File: src/rtl/idma_desc64_inflight_tracker.sv
// Request/response register slices between the desc64 frontend and the iDMA backend.
// Caps in-flight transfers and reports occupancy, completions and sticky error/spurious flags.
module idma_desc64_inflight_tracker #(
  parameter int unsigned MaxOutstanding = 4,
  parameter int unsigned CntWidth       = $clog2(MaxOutstanding + 1),
  parameter type         idma_req_t     = logic,
  parameter type         idma_rsp_t     = struct packed { logic error; }
) (
  input  logic                clk_i,
  input  logic                rst_ni,
  input  idma_req_t           req_i,
  input  logic                req_valid_i,
  output logic                req_ready_o,
  output idma_req_t           req_o,
  output logic                req_valid_o,
  input  logic                req_ready_i,
  input  idma_rsp_t           rsp_i,
  input  logic                rsp_valid_i,
  output logic                rsp_ready_o,
  output idma_rsp_t           rsp_o,
  output logic                rsp_valid_o,
  input  logic                rsp_ready_i,
  input  logic                clear_i,
  output logic                busy_o,
  output logic [CntWidth-1:0] outstanding_o,
  output logic [31:0]         completed_o,
  output logic                error_o,
  output logic                spurious_o
);

  idma_req_t           req_q;
  idma_rsp_t           rsp_q;
  logic                req_valid_q, rsp_valid_q;
  logic [CntWidth-1:0] cnt_q, cnt_d;
  logic [31:0]         completed_q, completed_d;
  logic                error_q, error_d, spurious_q, spurious_d;
  logic                req_hs, rsp_in_hs, rsp_spurious, rsp_deliver;

  // Handshake decode; no bypass from a same-cycle retire into req_ready_o.
  always_comb begin
    req_ready_o  = (cnt_q != CntWidth'(MaxOutstanding)) && (!req_valid_q || req_ready_i);
    rsp_ready_o  = !rsp_valid_q || rsp_ready_i;
    req_hs       = req_valid_i && req_ready_o;
    rsp_in_hs    = rsp_valid_i && rsp_ready_o;
    rsp_spurious = rsp_in_hs && (cnt_q == '0) && !req_valid_q;
    rsp_deliver  = rsp_valid_q && rsp_ready_i;
  end

  // Occupancy next-state
  always_comb begin
    cnt_d = cnt_q;
    case ({req_hs, rsp_deliver})
      2'b10:   cnt_d = cnt_q + CntWidth'(1);
      2'b01:   cnt_d = cnt_q - CntWidth'(1);
      default: cnt_d = cnt_q;
    endcase
  end

  // Status next-state; clear overrides any coincident set or increment
  always_comb begin
    completed_d = completed_q;
    error_d     = error_q;
    spurious_d  = spurious_q;
    if (clear_i) begin
      completed_d = 32'd0;
      error_d     = 1'b0;
      spurious_d  = 1'b0;
    end else begin
      if (rsp_deliver) begin
        completed_d = completed_q + 32'd1;
      end else begin
        completed_d = completed_q;
      end
      if (rsp_deliver && rsp_q.error) begin
        error_d = 1'b1;
      end else begin
        error_d = error_q;
      end
      if (rsp_spurious) begin
        spurious_d = 1'b1;
      end else begin
        spurious_d = spurious_q;
      end
    end
  end

  // Request and response slices; spurious responses are consumed but never loaded
  always_ff @(posedge clk_i or negedge rst_ni) begin
    if (!rst_ni) begin
      req_valid_q <= 1'b0;
      req_q       <= '0;
      rsp_valid_q <= 1'b0;
      rsp_q       <= '0;
    end else begin
      if (req_hs) begin
        req_valid_q <= 1'b1;
        req_q       <= req_i;
      end else if (req_ready_i) begin
        req_valid_q <= 1'b0;
      end
      if (rsp_in_hs && !rsp_spurious) begin
        rsp_valid_q <= 1'b1;
        rsp_q       <= rsp_i;
      end else if (rsp_ready_i) begin
        rsp_valid_q <= 1'b0;
      end
    end
  end

  // Counters and sticky flags
  always_ff @(posedge clk_i or negedge rst_ni) begin
    if (!rst_ni) begin
      cnt_q       <= '0;
      completed_q <= 32'd0;
      error_q     <= 1'b0;
      spurious_q  <= 1'b0;
    end else begin
      cnt_q       <= cnt_d;
      completed_q <= completed_d;
      error_q     <= error_d;
      spurious_q  <= spurious_d;
    end
  end

  assign req_o         = req_q;
  assign req_valid_o   = req_valid_q;
  assign rsp_o         = rsp_q;
  assign rsp_valid_o   = rsp_valid_q;
  assign busy_o        = (cnt_q != '0);
  assign outstanding_o = cnt_q;
  assign completed_o   = completed_q;
  assign error_o       = error_q;
  assign spurious_o    = spurious_q;

endmodule

File: config.mk
export PLATFORM = asap7
export DESIGN_NAME = idma_desc64_inflight_tracker
export DESIGN_NICKNAME = d
export VERILOG_FILES = /design/src/rtl/idma_desc64_inflight_tracker.sv
export SDC_FILE = /design/constraint.sdc
export NUM_CORES = 1
export LEC_CHECK = 0
export BUFFER_PORTS_ARGS = -buffer_cell BUFx2_ASAP7_75t_R
export CAP_MARGIN = 20
export CORE_MARGIN = 1
export CORE_UTILIZATION = 55
export CORNER = BC
export CTS_CLUSTER_DIAMETER = 15
export CTS_CLUSTER_SIZE = 24
export DETAILED_ROUTE_END_ITERATION = 16
export GPL_ROUTABILITY_DRIVEN = 0
export PLACE_DENSITY = 0.92
export SLEW_MARGIN = 5
export SYNTH_ARGS = -nofsm -noshare
export SYNTH_HDL_FRONTEND = slang
export SYNTH_SLANG_ARGS = --single-unit
File: constraint.sdc
# times in ps, capacitances in fF
create_clock -name clk_i -period 421 [get_ports clk_i]
set_clock_uncertainty 10 [all_clocks]
set_input_delay 63.15 -clock clk_i [delete_from_list [all_inputs] [get_ports clk_i]]
set_output_delay 63.15 -clock clk_i [all_outputs]
set_load 2 [all_outputs]
File: asap7_excerpts/config.mk
# Excerpt of asap7/config.mk
# The design's config.mk overrides what is set with ?=.
export DONT_USE_CELLS          = *x1p*_ASAP7* *xp*_ASAP7*
export DONT_USE_CELLS          += SDF* ICG*
export IO_PLACER_H             ?= M4
export IO_PLACER_V             ?= M5
export MIN_ROUTING_LAYER       ?= M2
export MIN_CLK_ROUTING_LAYER   ?= M4
export MAX_ROUTING_LAYER       ?= M7
File: asap7_excerpts/tech.lef
# Excerpt of asap7/lef/asap7_tech_1x_201209.lef
LAYER M1
  TYPE ROUTING ;
  DIRECTION VERTICAL ;
  PITCH 0.036 ;
  WIDTH 0.018 ;
END M1
LAYER M2
  TYPE ROUTING ;
  DIRECTION HORIZONTAL ;
  WIDTH 0.018 ;
  PITCH 0.045 0.036 ;
END M2
LAYER M3
  TYPE ROUTING ;
  DIRECTION VERTICAL ;
  PITCH 0.036 ;
  WIDTH 0.018 ;
END M3
LAYER M4
  TYPE ROUTING ;
  DIRECTION HORIZONTAL ;
  PITCH 0.048 ;
  WIDTH 0.024 ;
END M4
LAYER M5
  TYPE ROUTING ;
  DIRECTION VERTICAL ;
  PITCH 0.048 ;
  WIDTH 0.024 ;
END M5
LAYER M6
  TYPE ROUTING ;
  DIRECTION HORIZONTAL ;
  PITCH 0.064 ;
  WIDTH 0.032 ;
END M6
LAYER M7
  TYPE ROUTING ;
  DIRECTION VERTICAL ;
  PITCH 0.064 ;
  WIDTH 0.032 ;
  TYPE ROUTING ;
  DIRECTION VERTICAL ;
END M7
# Excerpt of asap7/lef/asap7sc7p5t_28_R_1x_220121a.lef
SITE asap7sc7p5t
  CLASS CORE ;
  SIZE 0.054 BY 0.270 ;
END asap7sc7p5t
File: asap7_excerpts/setRC.tcl
# Excerpt of asap7/setRC.tcl
# Resistance in kohm and capacitance in fF, per um of wire. Final timing uses extracted values instead.
set_layer_rc -layer M2 -resistance 4.62311E-02 -capacitance 1.84542E-01
set_layer_rc -layer M3 -resistance 3.63251E-02 -capacitance 1.53955E-01
set_layer_rc -layer M4 -resistance 2.03083E-02 -capacitance 1.89434E-01
set_layer_rc -layer M5 -resistance 1.93005E-02 -capacitance 1.71593E-01
set_layer_rc -layer M6 -resistance 1.18619E-02 -capacitance 1.76146E-01
set_layer_rc -layer M7 -resistance 1.25311E-02 -capacitance 1.47030E-01
set_wire_rc -signal -resistance 3.23151E-02 -capacitance 1.73323E-01
set_wire_rc -clock -resistance 5.13971E-02 -capacitance 1.44549E-01
File: asap7_excerpts/cells.lib
/* Parts of the Liberty data used for synthesis and timing (excerpt, values as in the source).
   Cells: for some kinds of gate, the type with the most instances after synthesis of run 1. It also
   covers part of the worst setup path after synthesis of run 1. Delay tables are given for some
   arcs of that path, cut to the rows and columns near its slews and loads. The other tables are
   samples, cut to their first index points. All files have the units and conditions of the first.
   Everything else is left out. */
/* asap7/lib/NLDM/asap7sc7p5t_INVBUF_RVT_FF_nldm_220122.lib.gz */
library (asap7sc7p5t_INVBUF_RVT_FF_nldm_211120) {
  delay_model : table_lookup;
  capacitive_load_unit (1,ff);
  leakage_power_unit : "1pW";
  time_unit : "1ps";
  voltage_unit : "1V";
  input_threshold_pct_fall : 50;
  input_threshold_pct_rise : 50;
  nom_temperature : 0;
  nom_voltage : 0.77;
  output_threshold_pct_fall : 50;
  output_threshold_pct_rise : 50;
  slew_lower_threshold_pct_fall : 10;
  slew_lower_threshold_pct_rise : 10;
  slew_upper_threshold_pct_fall : 90;
  slew_upper_threshold_pct_rise : 90;
  operating_conditions (PVT_0P77V_0C) {
    process : 1;
    temperature : 0;
    voltage : 0.77;
  }
  cell (INVx1_ASAP7_75t_R) {
    area : 0.04374;
    leakage_power () {
      value : 32.6162;
    }
    pin (Y) {
      direction : output;
      function : "!A";
    }
    pin (A) {
      direction : input;
      capacitance : 0.683716;
    }
  }
}
/* asap7/lib/NLDM/asap7sc7p5t_OA_RVT_FF_nldm_211120.lib.gz */
library (asap7sc7p5t_OA_RVT_FF_nldm_211120) {
  lu_table_template (delay_template_7x7_x1) {
    variable_1 : input_net_transition;
    variable_2 : total_output_net_capacitance;
  }
  cell (OAI21x1_ASAP7_75t_R) {
    area : 0.11664;
    pin (Y) {
      direction : output;
      function : "(!A1 * !A2) + (!B)";
      timing () {
        related_pin : "A1";
        timing_sense : negative_unate;
        timing_type : combinational;
        cell_rise (delay_template_7x7_x1) {
          index_1 ("20, 40");
          index_2 ("0.72, 1.44, 2.88");
          values ( \
            "11.6419, 13.9745, 17.9575", \
            "15.0582, 18.0923, 23.2044" \
          );
        }
      }
    }
    pin (A1) {
      direction : input;
      capacitance : 1.23921;
    }
    pin (A2) {
      direction : input;
      capacitance : 1.07892;
    }
    pin (B) {
      direction : input;
      capacitance : 1.37889;
    }
  }
}
/* asap7/lib/NLDM/asap7sc7p5t_SIMPLE_RVT_FF_nldm_211120.lib.gz */
library (asap7sc7p5t_SIMPLE_RVT_FF_nldm_250407) {
  lu_table_template (delay_template_7x7) {
    variable_1 : input_net_transition;
    variable_2 : total_output_net_capacitance;
  }
  power_lut_template (power_template_7x7) {
    variable_1 : input_transition_time;
    variable_2 : total_output_net_capacitance;
  }
  cell (AND3x2_ASAP7_75t_R) {
    area : 0.10206;
    pin (Y) {
      direction : output;
      function : "(A * B * C)";
      timing () {
        related_pin : "C";
        timing_sense : positive_unate;
        timing_type : combinational;
        cell_rise (delay_template_7x7) {
          index_1 ("10, 20");
          index_2 ("1.44, 2.88");
          values ( \
            "21.5565, 24.4839", \
            "22.8341, 25.763" \
          );
        }
      }
    }
    pin (A) {
      direction : input;
      capacitance : 0.654126;
    }
    pin (B) {
      direction : input;
      capacitance : 0.612335;
    }
    pin (C) {
      direction : input;
      capacitance : 0.645518;
    }
  }
  cell (OR3x1_ASAP7_75t_R) {
    area : 0.08748;
    cell_leakage_power : 72.8067;
    leakage_power () {
      value : 72.8067;
    }
    pin (Y) {
      direction : output;
      function : "(A) + (B) + (C)";
    }
    pin (A) {
      direction : input;
      capacitance : 0.653695;
    }
    pin (B) {
      direction : input;
      capacitance : 0.613187;
    }
    pin (C) {
      direction : input;
      capacitance : 0.646268;
    }
  }
  cell (OR4x1_ASAP7_75t_R) {
    area : 0.10206;
    pin (Y) {
      direction : output;
      function : "(A) + (B) + (C) + (D)";
      timing () {
        related_pin : "B";
        timing_sense : positive_unate;
        timing_type : combinational;
        cell_fall (delay_template_7x7) {
          index_1 ("20, 40, 80");
          index_2 ("1.44, 2.88");
          values ( \
            "29.6945, 34.3977", \
            "33.656, 38.4304", \
            "39.7957, 44.6894" \
          );
        }
      }
    }
    pin (A) {
      direction : input;
      capacitance : 0.65693;
    }
    pin (B) {
      direction : input;
      capacitance : 0.613645;
    }
    pin (C) {
      direction : input;
      capacitance : 0.612334;
    }
    pin (D) {
      direction : input;
      capacitance : 0.630443;
    }
  }
  cell (OR4x2_ASAP7_75t_R) {
    area : 0.11664;
    pin (Y) {
      direction : output;
      function : "(A) + (B) + (C) + (D)";
      timing () {
        related_pin : "C";
        timing_sense : positive_unate;
        timing_type : combinational;
        cell_fall (delay_template_7x7) {
          index_1 ("10, 20, 40");
          index_2 ("2.88, 5.76, 11.52");
          values ( \
            "35.3186, 40.5636, 49.1541", \
            "37.0467, 42.2917, 50.8846", \
            "40.4303, 45.6838, 54.2735" \
          );
        }
      }
    }
    pin (A) {
      direction : input;
      capacitance : 0.656953;
    }
    pin (B) {
      direction : input;
      capacitance : 0.61397;
    }
    pin (C) {
      direction : input;
      capacitance : 0.611683;
    }
    pin (D) {
      direction : input;
      capacitance : 0.629715;
    }
  }
  cell (OR5x2_ASAP7_75t_R) {
    area : 0.13122;
    pin (Y) {
      direction : output;
      function : "(A) + (B) + (C) + (D) + (E)";
      timing () {
        related_pin : "C";
        timing_sense : positive_unate;
        timing_type : combinational;
        cell_fall (delay_template_7x7) {
          index_1 ("10, 20, 40");
          index_2 ("2.88, 5.76");
          values ( \
            "41.5247, 47.2484", \
            "43.3078, 49.0328", \
            "46.8113, 52.5335" \
          );
        }
      }
    }
    pin (A) {
      direction : input;
      capacitance : 0.567263;
    }
    pin (B) {
      direction : input;
      capacitance : 0.522543;
    }
    pin (C) {
      direction : input;
      capacitance : 0.520554;
    }
    pin (D) {
      direction : input;
      capacitance : 0.52043;
    }
    pin (E) {
      direction : input;
      capacitance : 0.562403;
    }
  }
  cell (XNOR2x2_ASAP7_75t_R) {
    area : 0.16038;
    cell_leakage_power : 154.365;
    leakage_power () {
      value : 154.365;
    }
    pin (Y) {
      direction : output;
      function : "(A * B) + (!A * !B)";
      internal_power () {
        related_pin : "B";
        rise_power (power_template_7x7) {
          index_1 ("5, 10");
          index_2 ("1.44, 2.88, 5.76");
          values ( \
            "1.28126, 1.30148, 1.31864", \
            "1.26902, 1.28803, 1.30624" \
          );
        }
      }
    }
    pin (A) {
      direction : input;
      capacitance : 1.08224;
    }
    pin (B) {
      direction : input;
      capacitance : 1.01434;
    }
  }
}
/* asap7/lib/NLDM/asap7sc7p5t_SEQ_RVT_FF_nldm_220123.lib */
library (asap7sc7p5t_SEQ_RVT_FF_nldm_220123) {
  lu_table_template (delay_template_7x7) {
    variable_1 : input_net_transition;
    variable_2 : total_output_net_capacitance;
  }
  power_lut_template (passive_power_template_7x1) {
    variable_1 : input_transition_time;
  }
  cell (DFFASRHQNx1_ASAP7_75t_R) {
    area : 0.37908;
    leakage_power () {
      value : 190.671;
    }
    pin (QN) {
      direction : output;
      function : "IQN";
      timing () {
        related_pin : "CLK";
        timing_sense : non_unate;
        timing_type : rising_edge;
        cell_fall (delay_template_7x7) {
          index_1 ("5, 10");
          index_2 ("2.88, 5.76");
          values ( \
            "46.7566, 56.3899", \
            "48.2945, 57.9249" \
          );
        }
      }
    }
    pin (CLK) {
      direction : input;
      capacitance : 0.503152;
      internal_power () {
        when : "(!D * !RESETN * !SETN * !QN)";
        rise_power (passive_power_template_7x1) {
          index_1 ("5, 10, 20");
          values ( \
            "0.3345, 0.32966, 0.324972" \
          );
        }
      }
    }
    pin (D) {
      direction : input;
      capacitance : 0.623429;
    }
    pin (RESETN) {
      direction : input;
      capacitance : 0.802909;
    }
    pin (SETN) {
      direction : input;
      capacitance : 1.16446;
    }
    ff (IQN,IQNN) {
      clear : "!SETN";
      clocked_on : "CLK";
      next_state : "!D";
      preset : "!RESETN";
    }
  }
}
# Word-level counts from Yosys, hierarchy flattened
# Index checks and enable logic that the tools add are counted.
# Widths: inputs -> output; s select.
word_totals:
  in_bits: 9
  wordCells: 46
  memories: 0
  regBits: 41
  out_inout_bits: 44
  rom_bits: 0
  latchBits: 0
  mem_bits_rw: 0
classes:
  div: 0
  n_mux: 11
  shifts: 0
  bitwise_logic: 0
  order_cmp: 0
  add_sub_neg: 3
  multipliers: 0
  n_eq_ne: 3
  reduce_logical: 21
op_table:
  columns: ["cell", "n"]
  rows:
  - ["$mux 32", 2]
  - ["$add 32x1->32 const B", 1]
  - ["$reduce_bool 2->1", 6]
  - ["$logic_and 1x1->1", 8]
  - ["$mux 1", 8]
  - ["$pmux 3 s2", 1]
  - ["$add 3x1->3 const B", 1]
  - ["$logic_not 1->1", 3]
  - ["$logic_not 3->1", 1]
  - ["$ne 3x3->1 const B", 1]
  - ["$reduce_bool 3->1", 1]
  - ["$sub 3x1->3 const B", 1]
  - ["$eq 2x1->1 const B", 1]
  - ["$eq 2x2->1 const B", 1]
  - ["$logic_or 1x1->1", 2]

# Logic depth before layout (Yosys ltp)
# Gate-level depths: netlist of run 1.
logic_depth:
  ltp_word: 8
  ltp_mapped: 6
  depth_no_buf: 5

# Worst setup path after synthesis of run 1
# OpenSTA, ideal clock, no wires.
synth_timing:
  path_kind: "flip-flop to flip-flop"
  startpoint: "reg completed_q[1] (netlist: completed_o[1])"
  endpoint: "reg completed_q[26] (netlist: completed_o[26])"
  path_stages_with_launch: 6
  t_required_ps: 396.2
  setup_slack_ps: 189.2
  n_path_buf: 0
  t_arrival_ps: 207.1
  synth_period_minus_slack_ps: 231.8
  setup_ps: 14.8
  cell_sequence: "DFFASRHQNx1 -> OR4x1 -> OR4x2 -> OR5x2 -> OAI21x1 -> AND3x2"
synth_between:
  elab_chain_len: 3
synth_lines:
  columns: ["item", "line", "rtl"]
  rows:
  - ["from (decl)", "35", "logic [31:0] completed_q, completed_d;"]
  - ["from (signal assigned)", "119", "completed_q <= completed_d;"]
  - ["$add 32x1->32", "70", "completed_d = completed_q + 32'd1;"]
  - ["$mux 32", "69", "if (rsp_deliver) begin"]
  - ["$mux 32", "64", "if (clear_i) begin"]
# Every way passes these cells. The select of a mux whose other input is x is not followed.
# A chain may end at the register's enable or synchronous reset.

# Worst setup path in the final report of run 1
# Same ends and word-level chain as after synthesis.

# Cells and area after synthesis of run 1, for the excerpt's cell types
synth_cells_by_type:
  columns: ["cell_type", "n", "total_area_um2"]
  rows:
  - ["INVx1", 47, 2.056]
  - ["DFFASRHQNx1", 41, 15.542]
  - ["OR3x1", 22, 1.925]
  - ["XNOR2x2", 18, 2.887]
  - ["OR4x1", 16, 1.633]
  - ["OAI21x1", 11, 1.283]
  - ["AND3x2", 2, 0.204]
  - ["OR5x2", 1, 0.131]
  - ["OR4x2", 1, 0.117]
  - ["types not in the excerpt (17)", 85, 7.946]
  - ["all cells", 244, 33.724]

# Slew, load and delay along the worst setup path after synthesis of run 1
# OpenSTA, ideal clock, no wires.
synth_path_start:
  path_kind: "flip-flop to flip-flop"
  launch_clk_at_ps: 0.0
synth_path_arcs:
  columns: ["cell_type", "pins", "edge_in_out", "input_transition_ps", "load_cap_fF", "cell_delay_ps", "out_arrival_ps"]
  rows:
  - ["DFFASRHQNx1", "CLK to QN", "rise to fall", 0.0, 4.43, 50.4, 50.4]
  - ["OR4x1", "B to Y", "fall to fall", 34.2, 2.28, 35.3, 85.6]
  - ["OR4x2", "C to Y", "fall to fall", 18.2, 4.86, 40.3, 126.0]
  - ["OR5x2", "C to Y", "fall to fall", 21.1, 5.38, 48.5, 174.5]
  - ["OAI21x1", "A1 to Y", "fall to rise", 24.7, 0.65, 12.2, 186.6]
  - ["AND3x2", "C to Y", "rise to rise", 14.2, 0.62, 20.4, 207.1]
synth_capture:
  t_arrival_ps: 207.1
  t_required_ps: 396.2
  setup_slack_ps: 189.2

==> results of run 1 <==
-- final timing paths --
kind                            slack [ps]                      endpoint  depth (start not counted)                  startpoint
worst max register to register         157   completed_o[26]$_DFFE_PN0P_                          5  completed_o[1]$_DFFE_PN0P_
worst min register to register          40             rsp_o$_DFFE_PN0P_                          2           rsp_o$_DFFE_PN0P_
min in group asynchronous               35   completed_o[31]$_DFFE_PN0P_                          1                      rst_ni
worst max-delay path                   157   completed_o[26]$_DFFE_PN0P_                          5  completed_o[1]$_DFFE_PN0P_
max in group asynchronous              338  outstanding_o[1]$_DFFE_PN0P_                          1                      rst_ni
worst min-delay path                    20    completed_o[7]$_DFFE_PN0P_                          2                     clear_i
-- synthesized netlist by cell type --
library cell / count / area (µm²)
XNOR2x2: 18 / 2.887
OA21x2: 5 / 0.5103
AO32x1: 1 / 0.1166
DFFASRHQNx1: 41 / 15.54
OA211x2: 1 / 0.1166
OAI21x1: 11 / 1.283
AOI21x1: 1 / 0.1166
AND4x1: 1 / 0.1021
BUFx2: 4 / 0.2916
AND3x1: 18 / 1.575
OR3x1: 22 / 1.925
OR5x1: 6 / 0.6998
AND2x2: 17 / 1.487
NAND2x1: 7 / 0.6124
TIEHIx1: 1 / 0.04374
NOR2x1: 7 / 0.6124
OR2x2: 7 / 0.6124
OR4x2: 1 / 0.1166
AO21x1: 5 / 0.4374
INVx1: 47 / 2.056
BUFx3: 1 / 0.08748
AOI211x1: 1 / 0.1750
OR4x1: 16 / 1.633
OR5x2: 1 / 0.1312
AND3x2: 2 / 0.2041
XNOR2x1: 2 / 0.3499
-- metrics by stage --
| step | cell area (µm²) | hold WS [ps] | cells |
|---|---|---|---|
| after floorplan | 35.47 | 36.25 | 284 |
| after global routing | 41.22 | 18.49 | 395 |
| after global placement | 40.61 | 38.28 | 388 |
| final | 41.22 | 19.96 | 395 |
| after detailed placement | 40.61 | 38.24 | 388 |
| after CTS | 41.22 | 20.10 | 395 |
-- worst register-to-register path: cells and delay by family (launching register included) --
| family | cells | stage delay [ps] |
|---|---|---|
| compound gates | 1 | 14 |
| simple gates | 4 | 168 |
| flops | 1 | 60 |
-- cells by family (layout without fill, tap and decap cells) --
kind of cell	after synthesis	in the layout	synth area share [%]
other	1	41	0.1297
DFF	41	41	46.09
AOI/OAI and AO/OA	25	25	8.171
xor gates and xnor gates	20	20	9.598
and+or+nand+nor	105	105	28.79
buffers and inverters	52	107	7.220
-- layout by cell type, fill, tap and decap left out, types with 6 or more instances in the layout --
master       synthesis  routed
OR2x2                7       7
DFFASRHQNx1         41      41
AND2x2              17      17
BUFx2                4      58
AND3x1              18      18
OR3x1               22      22
XNOR2x2             18      18
OR4x1               16      16
OR5x1                6       6
NOR2x1               7       7
INVx1               47      47
TIEHIx1              1      41
OAI21x1             11      11
NAND2x1              7       7
-- registers in the layout, summed over array words and instances, names as in the netlist --
register / flops
error_o: 1
spurious_o: 1
completed_o: 32
rsp_valid_o: 1
req_valid_o: 1
rsp_o: 1
outstanding_o: 3
req_o: 1
-- final cells by class --
type / instances / area share [%]
well taps: 56 / 3.962
multi-input cells: 150 / 38.10
inverters: 47 / 4.988
repair buffers: 53 / 9.409
flip-flops and latches: 41 / 37.71
clock buffers: 7 / 1.486
tie cells: 41 / 4.351
-- report_power, final --
group          total [W]  internal [W]  switching, W
Clock          0.0000755     0.0000298     0.0000457
Sequential      0.000125      0.000109     0.0000160
Combinational  0.0000977     0.0000504     0.0000472
-- metal layers --
| layer | global-route usage (%) | share of wire (%) | vias to the layer above |
|---|---|---|---|
| M7 | 0 | 0 | - |
| M6 | 0 | 0 | 0 |
| M5 | 2.515 | 3.6 | 0 |
| M4 | 3.246 | 10 | 33 |
| M3 | 18.29 | 53 | 173 |
| M2 | 16.87 | 33 | 1344 |
| M1 | - | - | 951 |
==> results.txt, run 1 <==
----------------------------------------------------
[Routing]
  DRC marker count from the first detailed-route iteration ... 29
  Drc violations ... 0
  Routed M2 length ... 215 µm
  Vias post-DR ... 2501
  Number of search-and-repair iterations in the first detailed-routing pass ... 3
  Amount of wire on M4 after detailed routing ... about 65 µm
  Per-cell via count in the routed design ... 6.332
  Total wire length ... about 650 µm
  Post-detailed-route count of antenna-violating nets ... 0
  Total length of routed M3 wires ... roughly 340 µm
  Post-detailed-route wirelength per cell ... approximately 1.6 µm

[Clock network]
  CTS buffer count ... 5
  Htree depth ... 2
  Clk sinks ... 41
  TritonCTS clock tree ... built
  Number of hold buffers added after cts ... 0
  Setup repair bufs after CTS ... 0
  PostCTS Resize Cnt ... 0
  Max clock buf depth ... 2
  Master cell of the clock root buffer ... BUFx2
  CTS clk-pin slew, worst paths ... roughly 27 ps
  Source-to-sink clock delay at the later pin of the worst-skew pair ... between 30 and 40 ps

[Finish]
  Post-Route Utilization ... 70.11%
  Multi-input logic area ... roughly 16 µm²
  Count of fill cells added during filler insertion ... around 300
  Sequential cell area ... approximately 16 µm²
  Proportion of layout cells with a drive suffix above 1 ... about a third
  Area growth from synthesis to final layout ... 22.22%
  Number of inserted diodes ... 0
  Final #Nets ... ~350

[Min path]
  Worst hold-check path type ... in2reg

[Die]
  Number of placed I/O pins ... between 50 and 60
  Floorplan die area ... between 90 and 100 µm²
  Overall die height ... slightly below 10 µm
  Die Width ... between 9 and 10 µm
  Initial standard-cell utilization of the core ... approximately 57%
  Core region area ... a little under 60 µm²
  Number of core rows ... 28

[Power]
  Leakage power ... 20.05 nW
  Power density cells ... about 7200 mW/mm²
  VDD IR-drop max ... ~1.9 mV
  Overall power consumption ... approximately 0.00030 W

[STA]
  Least-Margin Pin Slew ... 135.0 ps
  Hold Fails Final Rpt ... 0
  Unrepaired setup endpoints after global routing ... no
  Post-Route Setup TNS ... 0 ps
  Setup ws final ... roughly 160 ps
  Post-route fraction of the period consumed by the critical path ... 62.73%
  Highest Clock Rate ... 3786 MHz
  Total setup violations reported at the end of the flow ... 0
  Final-report max-slew violation count ... 0
  Worst rel slew slack ... between 50% and 60%
  Time the worst path needs with I/O delays and setup ... ~260 ps

[Critical path]
  CP Data Required Time ... between 400 and 500 ps
  Critical Path Source Type ... flop
  Category of the critical setup timing path ... reg2reg
  Library cell contributing the largest single delay on the critical path ... DFFASRHQNx1
  Crit-path max FO ... 17
  Worst Path Buf+Inv ... 0
  Delay contributed by the slowest stage of the critical path ... slightly below 60 ps
  Endpoint type of the worst setup path ... flop
  CP Data Arrival Time ... 281 ps
  Ordered cell list for the critical path ... OR4x1 -> OR4x2 -> OR5x2 -> OAI21x1 -> AND3x2
  Gate family responsible for the most delay along the worst path ... simple AND/OR/NAND/NOR gates

[GRT]
  Wire length of the first global-routing pass ... 1.063 mm
  Maximum number of pins on one net before global-route repair ... 42
  Via count of the first global-routing pass ... around 2400
  Total congestion overflow ... 0
  GRT Util Overall ... ~8.4%

[Yosys]
  Synthesized area per cell ... around 0.14 µm²
  Sequential element share of the synthesized area ... between 40% and 50%
  Cell count after synthesis ... between 200 and 250
  Area of the mapped netlist ... about 34 µm²
  Flop and latch count out of synthesis ... approximately 40
  Netlist cell types ... 26
  Synth warn ... 1

[Place]
  Port-buffer cells ... 52
  Post-Place Worst Slack ... around 160 ps
  Post-DP HPWL ... between 400 and 500 µm

[Run]
  Maximum Capacitance Violations ... 0

[Outcome]
  Status ... completed

----------------------------------------------------
(Power assumes the default switching activity.)
==> inputs of run 2 (changes only) <==
Settings changed: ABC_AREA set to 1, PLACE_DENSITY 0.92 to 0.9.
Clock period 421 ps to 270 ps, I/O delays scaled along.
==> run 2 against run 1 <==
Effect of this change:
- wire length up 28%
- power grew 68%
- final area increased by 25%
- clock power is 59% higher
- sequential cell count stayed put
- critical path depth decreased by 1
==> results.txt, run 2 <==
----------------------------------------------------
[STA]
  Post-Route Setup TNS ... 0 ps (unchanged)
  Least-Margin Pin Slew ... 132.5 ps (was 135.0 ps)
  Highest Clock Rate ... 4555 MHz
  Post-route fraction of the period consumed by the critical path ... 81.32%
  Worst rel slew slack ... 58.60% (was 57.82%)
  Final-report max-slew violation count ... 0 (unchanged)
  Hold Fails Final Rpt ... 0 (unchanged)
  Unrepaired setup endpoints after global routing ... no (unchanged)
  Worst Hold Margin ... 1.955 ps (was 19.96 ps)
  Total setup violations reported at the end of the flow ... 0 (unchanged)
  Time the worst path needs with I/O delays and setup ... ~220 ps

[Critical path]
  Critical Path Source Type ... flop (unchanged)
  Endpoint of the worst-slack reg-to-reg timing path ... completed_o[21]$_DFFE_PN0P_ (was completed_o[26]$_DFFE_PN0P_)
  Category of the critical setup timing path ... reg2out (was reg2reg)
  CP Data Arrival Time ... 169 ps (was 281 ps)
  Crit-path max FO ... 3 (was 17)
  Setup slack, reg-to-reg ... 62 ps (was 157 ps)
  Origin of the critical flop-to-flop path ... completed_o[9]$_DFFE_PN0P_ (was completed_o[1]$_DFFE_PN0P_)
  Endpoint type of the worst setup path ... output port (was flop)
  CP Data Required Time ... 220 ps (was 438 ps)
  Number of cells on the worst reg-to-reg path ... 7 (was 5)

[Finish]
  Area growth from synthesis to final layout ... 17.58% (was 22.22%)
  Number of cells in the finished layout apart from fillers ... 503 (was 395)
  Proportion of layout cells with a drive suffix above 1 ... 23.23% (was 33.04%)
  Final #Nets ... 448 (was 348)
  Post-route standard cell area excluding fillers ... 51.38 µm² (was 41.22 µm²)
  Leading cell type in the layout, fill and taps excluded ... NOR2x1 (was BUFx2)
  Flip-flop count of the largest register, all copies and words added ... 32 (unchanged)
  Top library cells by usage in the layout, fill and taps aside ... NOR2x1 (63), INVx1 (59), BUFx2 (58) (was BUFx2 (58), INVx1 (47), DFFASRHQNx1 (41), TIEHIx1 (41), OR3x1 (22))
  Number of inserted diodes ... 0 (unchanged)

[Yosys]
  Synthesized area per cell ... 0.1278 µm² (was 0.1382 µm²)
  Area of the mapped netlist ... 43.70 µm² (was 33.72 µm²)
  Dominant register cell in the synthesized netlist ... DFFASRHQNx1 (unchanged)
  Netlist cell types ... 32 (was 26)
  Share of synthesized registers carrying an async set or reset ... 100.0% (unchanged)
  Synth warn ... 1 (unchanged)
  Top area cells in the synthesized netlist ... DFFASRHQNx1 (36%), NOR2x1 (13%), NAND2x1 (11%) (was DFFASRHQNx1 (46%), XNOR2x2 (8.6%), INVx1 (6.1%))
  Commonest cells in the netlist ... NOR2x1 (63), INVx1 (59), NAND2x1 (55) (was INVx1 (47), DFFASRHQNx1 (41), OR3x1 (22))
  Sequential element share of the synthesized area ... 35.57% (was 46.09%)
  Cell count after synthesis ... 342 (was 244)
  Area fraction of the dominant cell type after synthesis ... 35.57% (was 46.09%)
  Leading area contributor after synthesis ... DFFASRHQNx1 (unchanged)
  Flop and latch count out of synthesis ... 41 (unchanged)
  Most frequent cell after synthesis ... NOR2x1 (was INVx1)

[GRT]
  Wire length of the first global-routing pass ... 1.371 mm (was 1.063 mm)
  GRT Util Overall ... 8.794% (was 8.408%)
  Via count of the first global-routing pass ... 3052 (was 2411)
  Maximum number of pins on one net before global-route repair ... 42 (unchanged)
  Total congestion overflow ... 0 (unchanged)

[Die]
  Floorplan die area ... 119.1 µm² (was 96.63 µm²)
  Die Width ... 10.91 µm (was 9.830 µm)
  Number of placed I/O pins ... 53 (unchanged)
  Initial standard-cell utilization of the core ... 57.11% (was 57.37%)
  Overall die height ... 10.91 µm (was 9.830 µm)
  Core region area ... 76.52 µm² (was 58.79 µm²)
  Number of core rows ... 32 (was 28)

[Run]
  Maximum Capacitance Violations ... 0 (unchanged)

[Clock network]
  Max clock buf depth ... 2 (unchanged)
  TritonCTS clock tree ... built (unchanged)
  PostCTS Resize Cnt ... 0 (unchanged)
  Clk sinks ... 41 (unchanged)
  Master cell of the clock root buffer ... BUFx2 (unchanged)
  CTS buffer count ... 5 (unchanged)
  Number of hold buffers added after cts ... 1 (was 0)
  Source-to-sink clock delay at the later pin of the worst-skew pair ... 40 ps (was 39 ps)
  Htree depth ... 2 (unchanged)
  Setup repair bufs after CTS ... 0 (unchanged)
  CTS clk-pin slew, worst paths ... 28 ps (was 27 ps)

[Routing]
  Routed M2 length ... 291 µm (was 215 µm)
  Post-detailed-route count of antenna-violating nets ... 0 (unchanged)
  Post-detailed-route wirelength per cell ... 1.644 µm (was 1.633 µm)
  Number of search-and-repair iterations in the first detailed-routing pass ... 3 (unchanged)
  Total length of routed M3 wires ... 416 µm (was 341 µm)
  Total wire length ... 827 µm (was 645 µm)
  Vias post-DR ... 3104 (was 2501)
  Amount of wire on M4 after detailed routing ... 73 µm (was 65 µm)
  Drc violations ... 0 (unchanged)
  DRC marker count from the first detailed-route iteration ... 77 (was 29)
  Per-cell via count in the routed design ... 6.171 (was 6.332)

[Min path]
  Hold path startpoint ... rsp_i (was clear_i)
  Hold path depth ... 2 (unchanged)
  Hold path endpoint ... rsp_o$_DFFE_PN0P_ (was completed_o[7]$_DFFE_PN0P_)
  Worst hold-check path type ... in2reg (unchanged)

[Power]
  Power density cells ... 9741 mW/mm² (was 7232 mW/mm²)
  VDD IR-drop max ... 4.174 mV (was 1.873 mV)
  Leakage power ... 22.76 nW (was 20.05 nW)

[Place]
  Post-DP Area ... 50.68 µm² (was 40.61 µm²)
  DP Cell Count ... 495 (was 388)
  Port-buffer cells ... 52 (unchanged)
  Post-DP HPWL ... 684.5 µm (was 499.8 µm)

[Outcome]
  Status ... completed (unchanged)

----------------------------------------------------
==> run 2: changes by cell type after synthesis, moves of 10 or more <==
cell	change
INVx1	+12
NAND3x1	+11
NAND2x1	+48
NOR2x1	+56
NOR3x1	+12
OR4x1	-15
NOR2x2	+12
OR3x1	-21
AOI21x1	+10
XNOR2x2	-18
==> run 2: final cells by class <==
type / instances / area [µm²]
clock buffers: 6 / 0.5395
inverters: 62 / 2.843
flip-flops and latches: 41 / 15.54
tie cells: 41 / 1.793
fillers: 429 / 25.14
well taps: 64 / 1.866
repair buffers: 55 / 4.039
multi-input cells: 233 / 24.67
clock inverters: 1 / 0.08748
==> run 2: cell families (layout without fill, tap and decap cells) <==
group / Yosys count / in the layout / share of synthesized area, %
AOI/OAI and AO/OA: 48 / 48 / 12.21
xor gates and xnor gates: 3 / 3 / 1.101
buffers and inverters: 67 / 124 / 7.875
DFF: 41 / 41 / 35.57
other: 1 / 41 / 0.1001
and+or+nand+nor: 182 / 182 / 43.14
==> run 2: per-stage QoR <==
| step | power, W | utilization [%] | setup WS [ps] |
|---|---|---|---|
| finish | 0.0005005 | 67.15 | 50.44 |
| global route | 0.0005207 | 67.15 | 42.36 |
| CTS | 0.0005030 | 67.15 | 49.40 |
| detailed placement | 0.0003858 | 66.23 | 59.71 |
| global placement | 0.0003833 | 66.23 | 64.22 |
| floorplan | 0.0003421 | - | 75.76 |
==> run 2: worst max-delay path by stage <==
| stage | startpoint | end | slack [ps] | cells past startpoint |
|---|---|---|---|---|
| after floorplan | completed_o[1]$_DFFE_PN0P_ | completed_o[19]$_DFFE_PN0P_ | 76 | 7 |
| after global placement | rsp_ready_i | completed_o[20]$_DFFE_PN0P_ | 64 | 9 |
| after detailed placement | rsp_ready_i | completed_o[20]$_DFFE_PN0P_ | 60 | 9 |
| after CTS | outstanding_o[0]$_DFFE_PN0P_ | req_ready_o | 49 | 4 |
| after global routing | outstanding_o[0]$_DFFE_PN0P_ | req_ready_o | 42 | 4 |
| final | outstanding_o[0]$_DFFE_PN0P_ | req_ready_o | 50 | 4 |
==> run 2: where the power goes <==
part	leakage [nW]	internal (W)	switching [W]
registers	4.22	0.000171	0.0000192
clock network	0.435	0.0000443	0.0000757
logic	18.1	0.0000763	0.000114
==> run 2: per-layer routing <==
metal / part of all wire [%] / up-vias / global-route usage, %
M4: 8.8 / 50 / 2.374
M3: 50 / 172 / 18.02
M1: - / 1204 / -
M7: 0 / - / 0
M5: 5.6 / 0 / 3.646
M6: 0 / 0 / 0
M2: 35 / 1678 / 18.95
==> run 2: worst max-delay path, stage by stage, from the launching register on <==
cell	delay (ps)
DFFASRHQNx1	53
NAND2x1	22
INVx1	18
AOI21x1	16
BUFx2	19
==> inputs of run 3 (changes only) <==
Settings changed: CORE_UTILIZATION 55 to 52, PLACE_DENSITY 0.9 to 0.89.
Clock period 270 ps to 200 ps, I/O delays scaled along.
==> run 3 against run 2 <==
Effect of this change:
- the flow now finishes with violations (hold timing)
- sequential cell count did not move
- combinational power rose by 69%
- global-route usage rose by 0.069 points
- wire length rose by 13%
- setup slack got worse by 48 ps
- non-clock buffer count rose by 37
- utilization rose by 0.34 points
- die area rose by 4.7%
- critical endpoint is now completed_o[21]$_DFFE_PN0P_
- largest power group unchanged
- highest routed layer unchanged
==> results.txt, run 3 (synthesis gave the netlist of run 2 again) <==
----------------------------------------------------
[Outcome]
  Status ... finished, violations left (was completed)
  Violations in the final reports ... hold timing

[Finish]
  Proportion of layout cells with a drive suffix above 1 ... 29.77% (was 23.23%)
  Number of inserted diodes ... 0 (unchanged)
  Flip-flop count of the largest register, all copies and words added ... 32 (unchanged)
  Number of cells in the finished layout apart from fillers ... 543 (was 503)
  Area growth from synthesis to final layout ... 25.59% (was 17.58%)
  Post-Route Utilization ... 67.49% (was 67.15%)
  Top library cells by usage in the layout, fill and taps aside ... NOR2x1 (63), BUFx2 (62), INVx1 (57) (was NOR2x1 (63), INVx1 (59), BUFx2 (58))
  Final #Nets ... 485 (was 448)
  Count of fill cells added during filler insertion ... 398 (was 429)
  Post-route standard cell area excluding fillers ... 54.88 µm² (was 51.38 µm²)
  Leading cell type in the layout, fill and taps excluded ... NOR2x1 (unchanged)

[Power]
  Leakage power ... 27.40 nW (was 22.76 nW)
  VDD IR-drop max ... 3.984 mV (was 4.174 mV)
  Power density cells ... 13850 mW/mm² (was 9741 mW/mm²)
  Overall power consumption ... 0.0007603 W (was 0.0005005 W)

[GRT]
  GRT Util Overall ... 8.863% (was 8.794%)
  Total congestion overflow ... 0 (unchanged)
  M3 Track Usage GR ... 18.96% (was 18.02%)
  GRT M2 Usage ... 19.22% (was 18.95%)
  Wire length of the first global-routing pass ... 1.426 mm (was 1.371 mm)
  Peak-usage layer in the global routing report ... M2 (unchanged)
  Maximum number of pins on one net before global-route repair ... 42 (unchanged)
  Via count of the first global-routing pass ... 3124 (was 3052)
  M4 demand-to-capacity share in global routing ... 3.247% (was 2.374%)

[Die]
  Core region area ... 81.31 µm² (was 76.52 µm²)
  Die Width ... 11.17 µm (was 10.91 µm)
  Initial standard-cell utilization of the core ... 53.74% (was 57.11%)
  Number of placed I/O pins ... 53 (unchanged)
  Number of core rows ... 33 (was 32)
  Floorplan die area ... 124.7 µm² (was 119.1 µm²)
  Overall die height ... 11.17 µm (was 10.91 µm)

[STA]
  Post-route fraction of the period consumed by the critical path ... between 90% and 100%
  Least-Margin Pin Slew ... 139.8 ps (was 132.5 ps)
  Hold Fails Final Rpt ... 2 (was 0)
  Total setup violations reported at the end of the flow ... 0 (unchanged)
  Time the worst path needs with I/O delays and setup ... 197.1 ps
  Highest Clock Rate ... between 5000 and 6000 MHz
  Worst Hold Margin ... -0.6330 ps (was 1.955 ps)
  Final-report max-slew violation count ... 0 (unchanged)
  Worst rel slew slack ... 56.32% (was 58.60%)
  Post-Route Setup TNS ... 0 ps (unchanged)

[Critical path]
  Launching element of the worst setup path ... completed_o[8]$_DFFE_PN0P_ (was outstanding_o[0]$_DFFE_PN0P_)
  Endpoint of the worst-slack reg-to-reg timing path ... completed_o[21]$_DFFE_PN0P_ (unchanged)
  Endpoint type of the worst setup path ... flop (was output port)
  Most frequent cell on the critical path ... NOR2x1
  Crit-path max FO ... 4 (was 3)
  Delay contributed by the slowest stage of the critical path ... 57 ps (was 53 ps)
  Worst setup path end ... completed_o[21]$_DFFE_PN0P_ (was req_ready_o)
  Setup slack, reg-to-reg ... 3 ps (was 62 ps)
  CP Data Arrival Time ... 215 ps (was 169 ps)
  Library cell contributing the largest single delay on the critical path ... DFFASRHQNx1 (unchanged)
  Number of cells on the worst reg-to-reg path ... 7 (unchanged)
  Origin of the critical flop-to-flop path ... completed_o[8]$_DFFE_PN0P_ (was completed_o[9]$_DFFE_PN0P_)
  CP Data Required Time ... 218 ps (was 220 ps)
  Critical Path Source Type ... flop (unchanged)
  Category of the critical setup timing path ... reg2reg (was reg2out)
  Ordered cell list for the critical path ... NOR2x1 -> NAND2x1 -> NOR2x1 -> NAND2x1 -> NOR3x1 -> AND2x2 -> NOR2x1 (was NAND2x1 -> INVx1 -> AOI21x1 -> BUFx2)

[Clock network]
  CTS buffer count ... 5 (unchanged)
  Clk sinks ... 41 (unchanged)
  Htree depth ... 2 (unchanged)
  TritonCTS clock tree ... built (unchanged)
  Master cell of the clock root buffer ... BUFx2 (unchanged)
  CTS clk-pin slew, worst paths ... 30 ps (was 28 ps)
  Max clock buf depth ... 2 (unchanged)
  Source-to-sink clock delay at the later pin of the worst-skew pair ... 41 ps (was 40 ps)

[Place]
  DP Cell Count ... 515 (was 495)
  Port-buffer cells ... 52 (unchanged)
  Post-DP HPWL ... 719.7 µm (was 684.5 µm)
  Post-DP Area ... 52.31 µm² (was 50.68 µm²)

[Routing]
  Drc violations ... 0 (unchanged)
  Vias post-DR ... 3286 (was 3104)
  Post-detailed-route wirelength per cell ... 1.718 µm (was 1.644 µm)
  Total length of routed M3 wires ... 493 µm (was 416 µm)
  DRC marker count from the first detailed-route iteration ... 65 (was 77)
  Post-detailed-route count of antenna-violating nets ... 0 (unchanged)
  Number of search-and-repair iterations in the first detailed-routing pass ... 3 (unchanged)
  Total wire length ... 933 µm (was 827 µm)
  Routed M2 length ... 310 µm (was 291 µm)
  Amount of wire on M4 after detailed routing ... 115 µm (was 73 µm)
  Per-cell via count in the routed design ... 6.052 (was 6.171)

[Run]
  Maximum Capacitance Violations ... 0 (unchanged)

[Min path]
  Worst hold-check path type ... in2async (was in2reg)

----------------------------------------------------
[run 3: changes by cell type in the layout (fill, tap and decap cells not counted)]
cell    change
INVx1       -2
BUFx6f      +2
INVx2       +2
BUFx12      +1
INVx3       +2
BUFx8       -1
BUFx3      +31
INVx4       -1
BUFx2       +4
[run 3: critical path, delay by kind of cell, from the launching register on]
kind	cells	cell delay (ps)
flip-flops	1	57
AND/OR/NAND/NOR	7	117
[run 3: final cells by class]
type | count | area [µm²] | share of cell area [%]
Clock buffer | 6 | 0.5978 | 1.089
Clock inverter | 2 | 0.1458 | 0.2657
Inverter | 62 | 2.872 | 5.234
Multi-Input combinational cell | 233 | 24.67 | 44.95
Sequential cell | 41 | 15.54 | 28.32
Tap cell | 66 | 1.925 | 3.507
Tie cell | 41 | 1.793 | 3.268
Timing Repair Buffer | 92 | 7.334 | 13.36
[run 3: metrics by stage]
stage,hold WS [ps],worst slack (ps)
final,-0.6330,2.936
after global routing,0.9397,-2.305
after CTS,0.1892,0.3447
after detailed placement,35.38,4.638
after global placement,34.74,8.748
after floorplan,3.097,5.763
[run 3: metal layers]
metal | up-vias | part of all wire [%]
M1 | 1280 | -
M2 | 1759 | 33
M3 | 223 | 53
M4 | 24 | 12
M5 | 0 | 1.6
M6 | 0 | 0
M7 | - | 0
[run 3: power breakdown]
part / internal (W) / total, W / switching (W) / leakage, nW
logic: 0.000147 / 0.000323 / 0.000177 / 22.6
registers: 0.000230 / 0.000254 / 0.0000236 / 4.22
clock network: 0.0000737 / 0.000183 / 0.000109 / 0.544
[run 3: timing repair]
item	4_1_cts	5_1_grt
gates resized for setup	1	1
hold buffers	4	1
hold endpoints to repair	3	1
setup buffers	3	12
endpoints found under the setup margin	2	8
pin swaps	2	10
[run 3: how the worst min path moves through the flow]
| stage | to | slack (ps) | cells past startpoint |
|---|---|---|---|
| after global routing | rsp_o$_DFFE_PN0P_ | 0.9 | 3 |
| after floorplan | completed_o[0]$_DFFE_PN0P_ | 3 | 0 |
| after CTS | req_o$_DFFE_PN0P_ | 0.2 | 3 |
| after global placement | req_o$_DFFE_PN0P_ | 35 | 2 |
| after detailed placement | req_o$_DFFE_PN0P_ | 35 | 2 |
| final | completed_o[25]$_DFFE_PN0P_ | -0.6 | 1 |
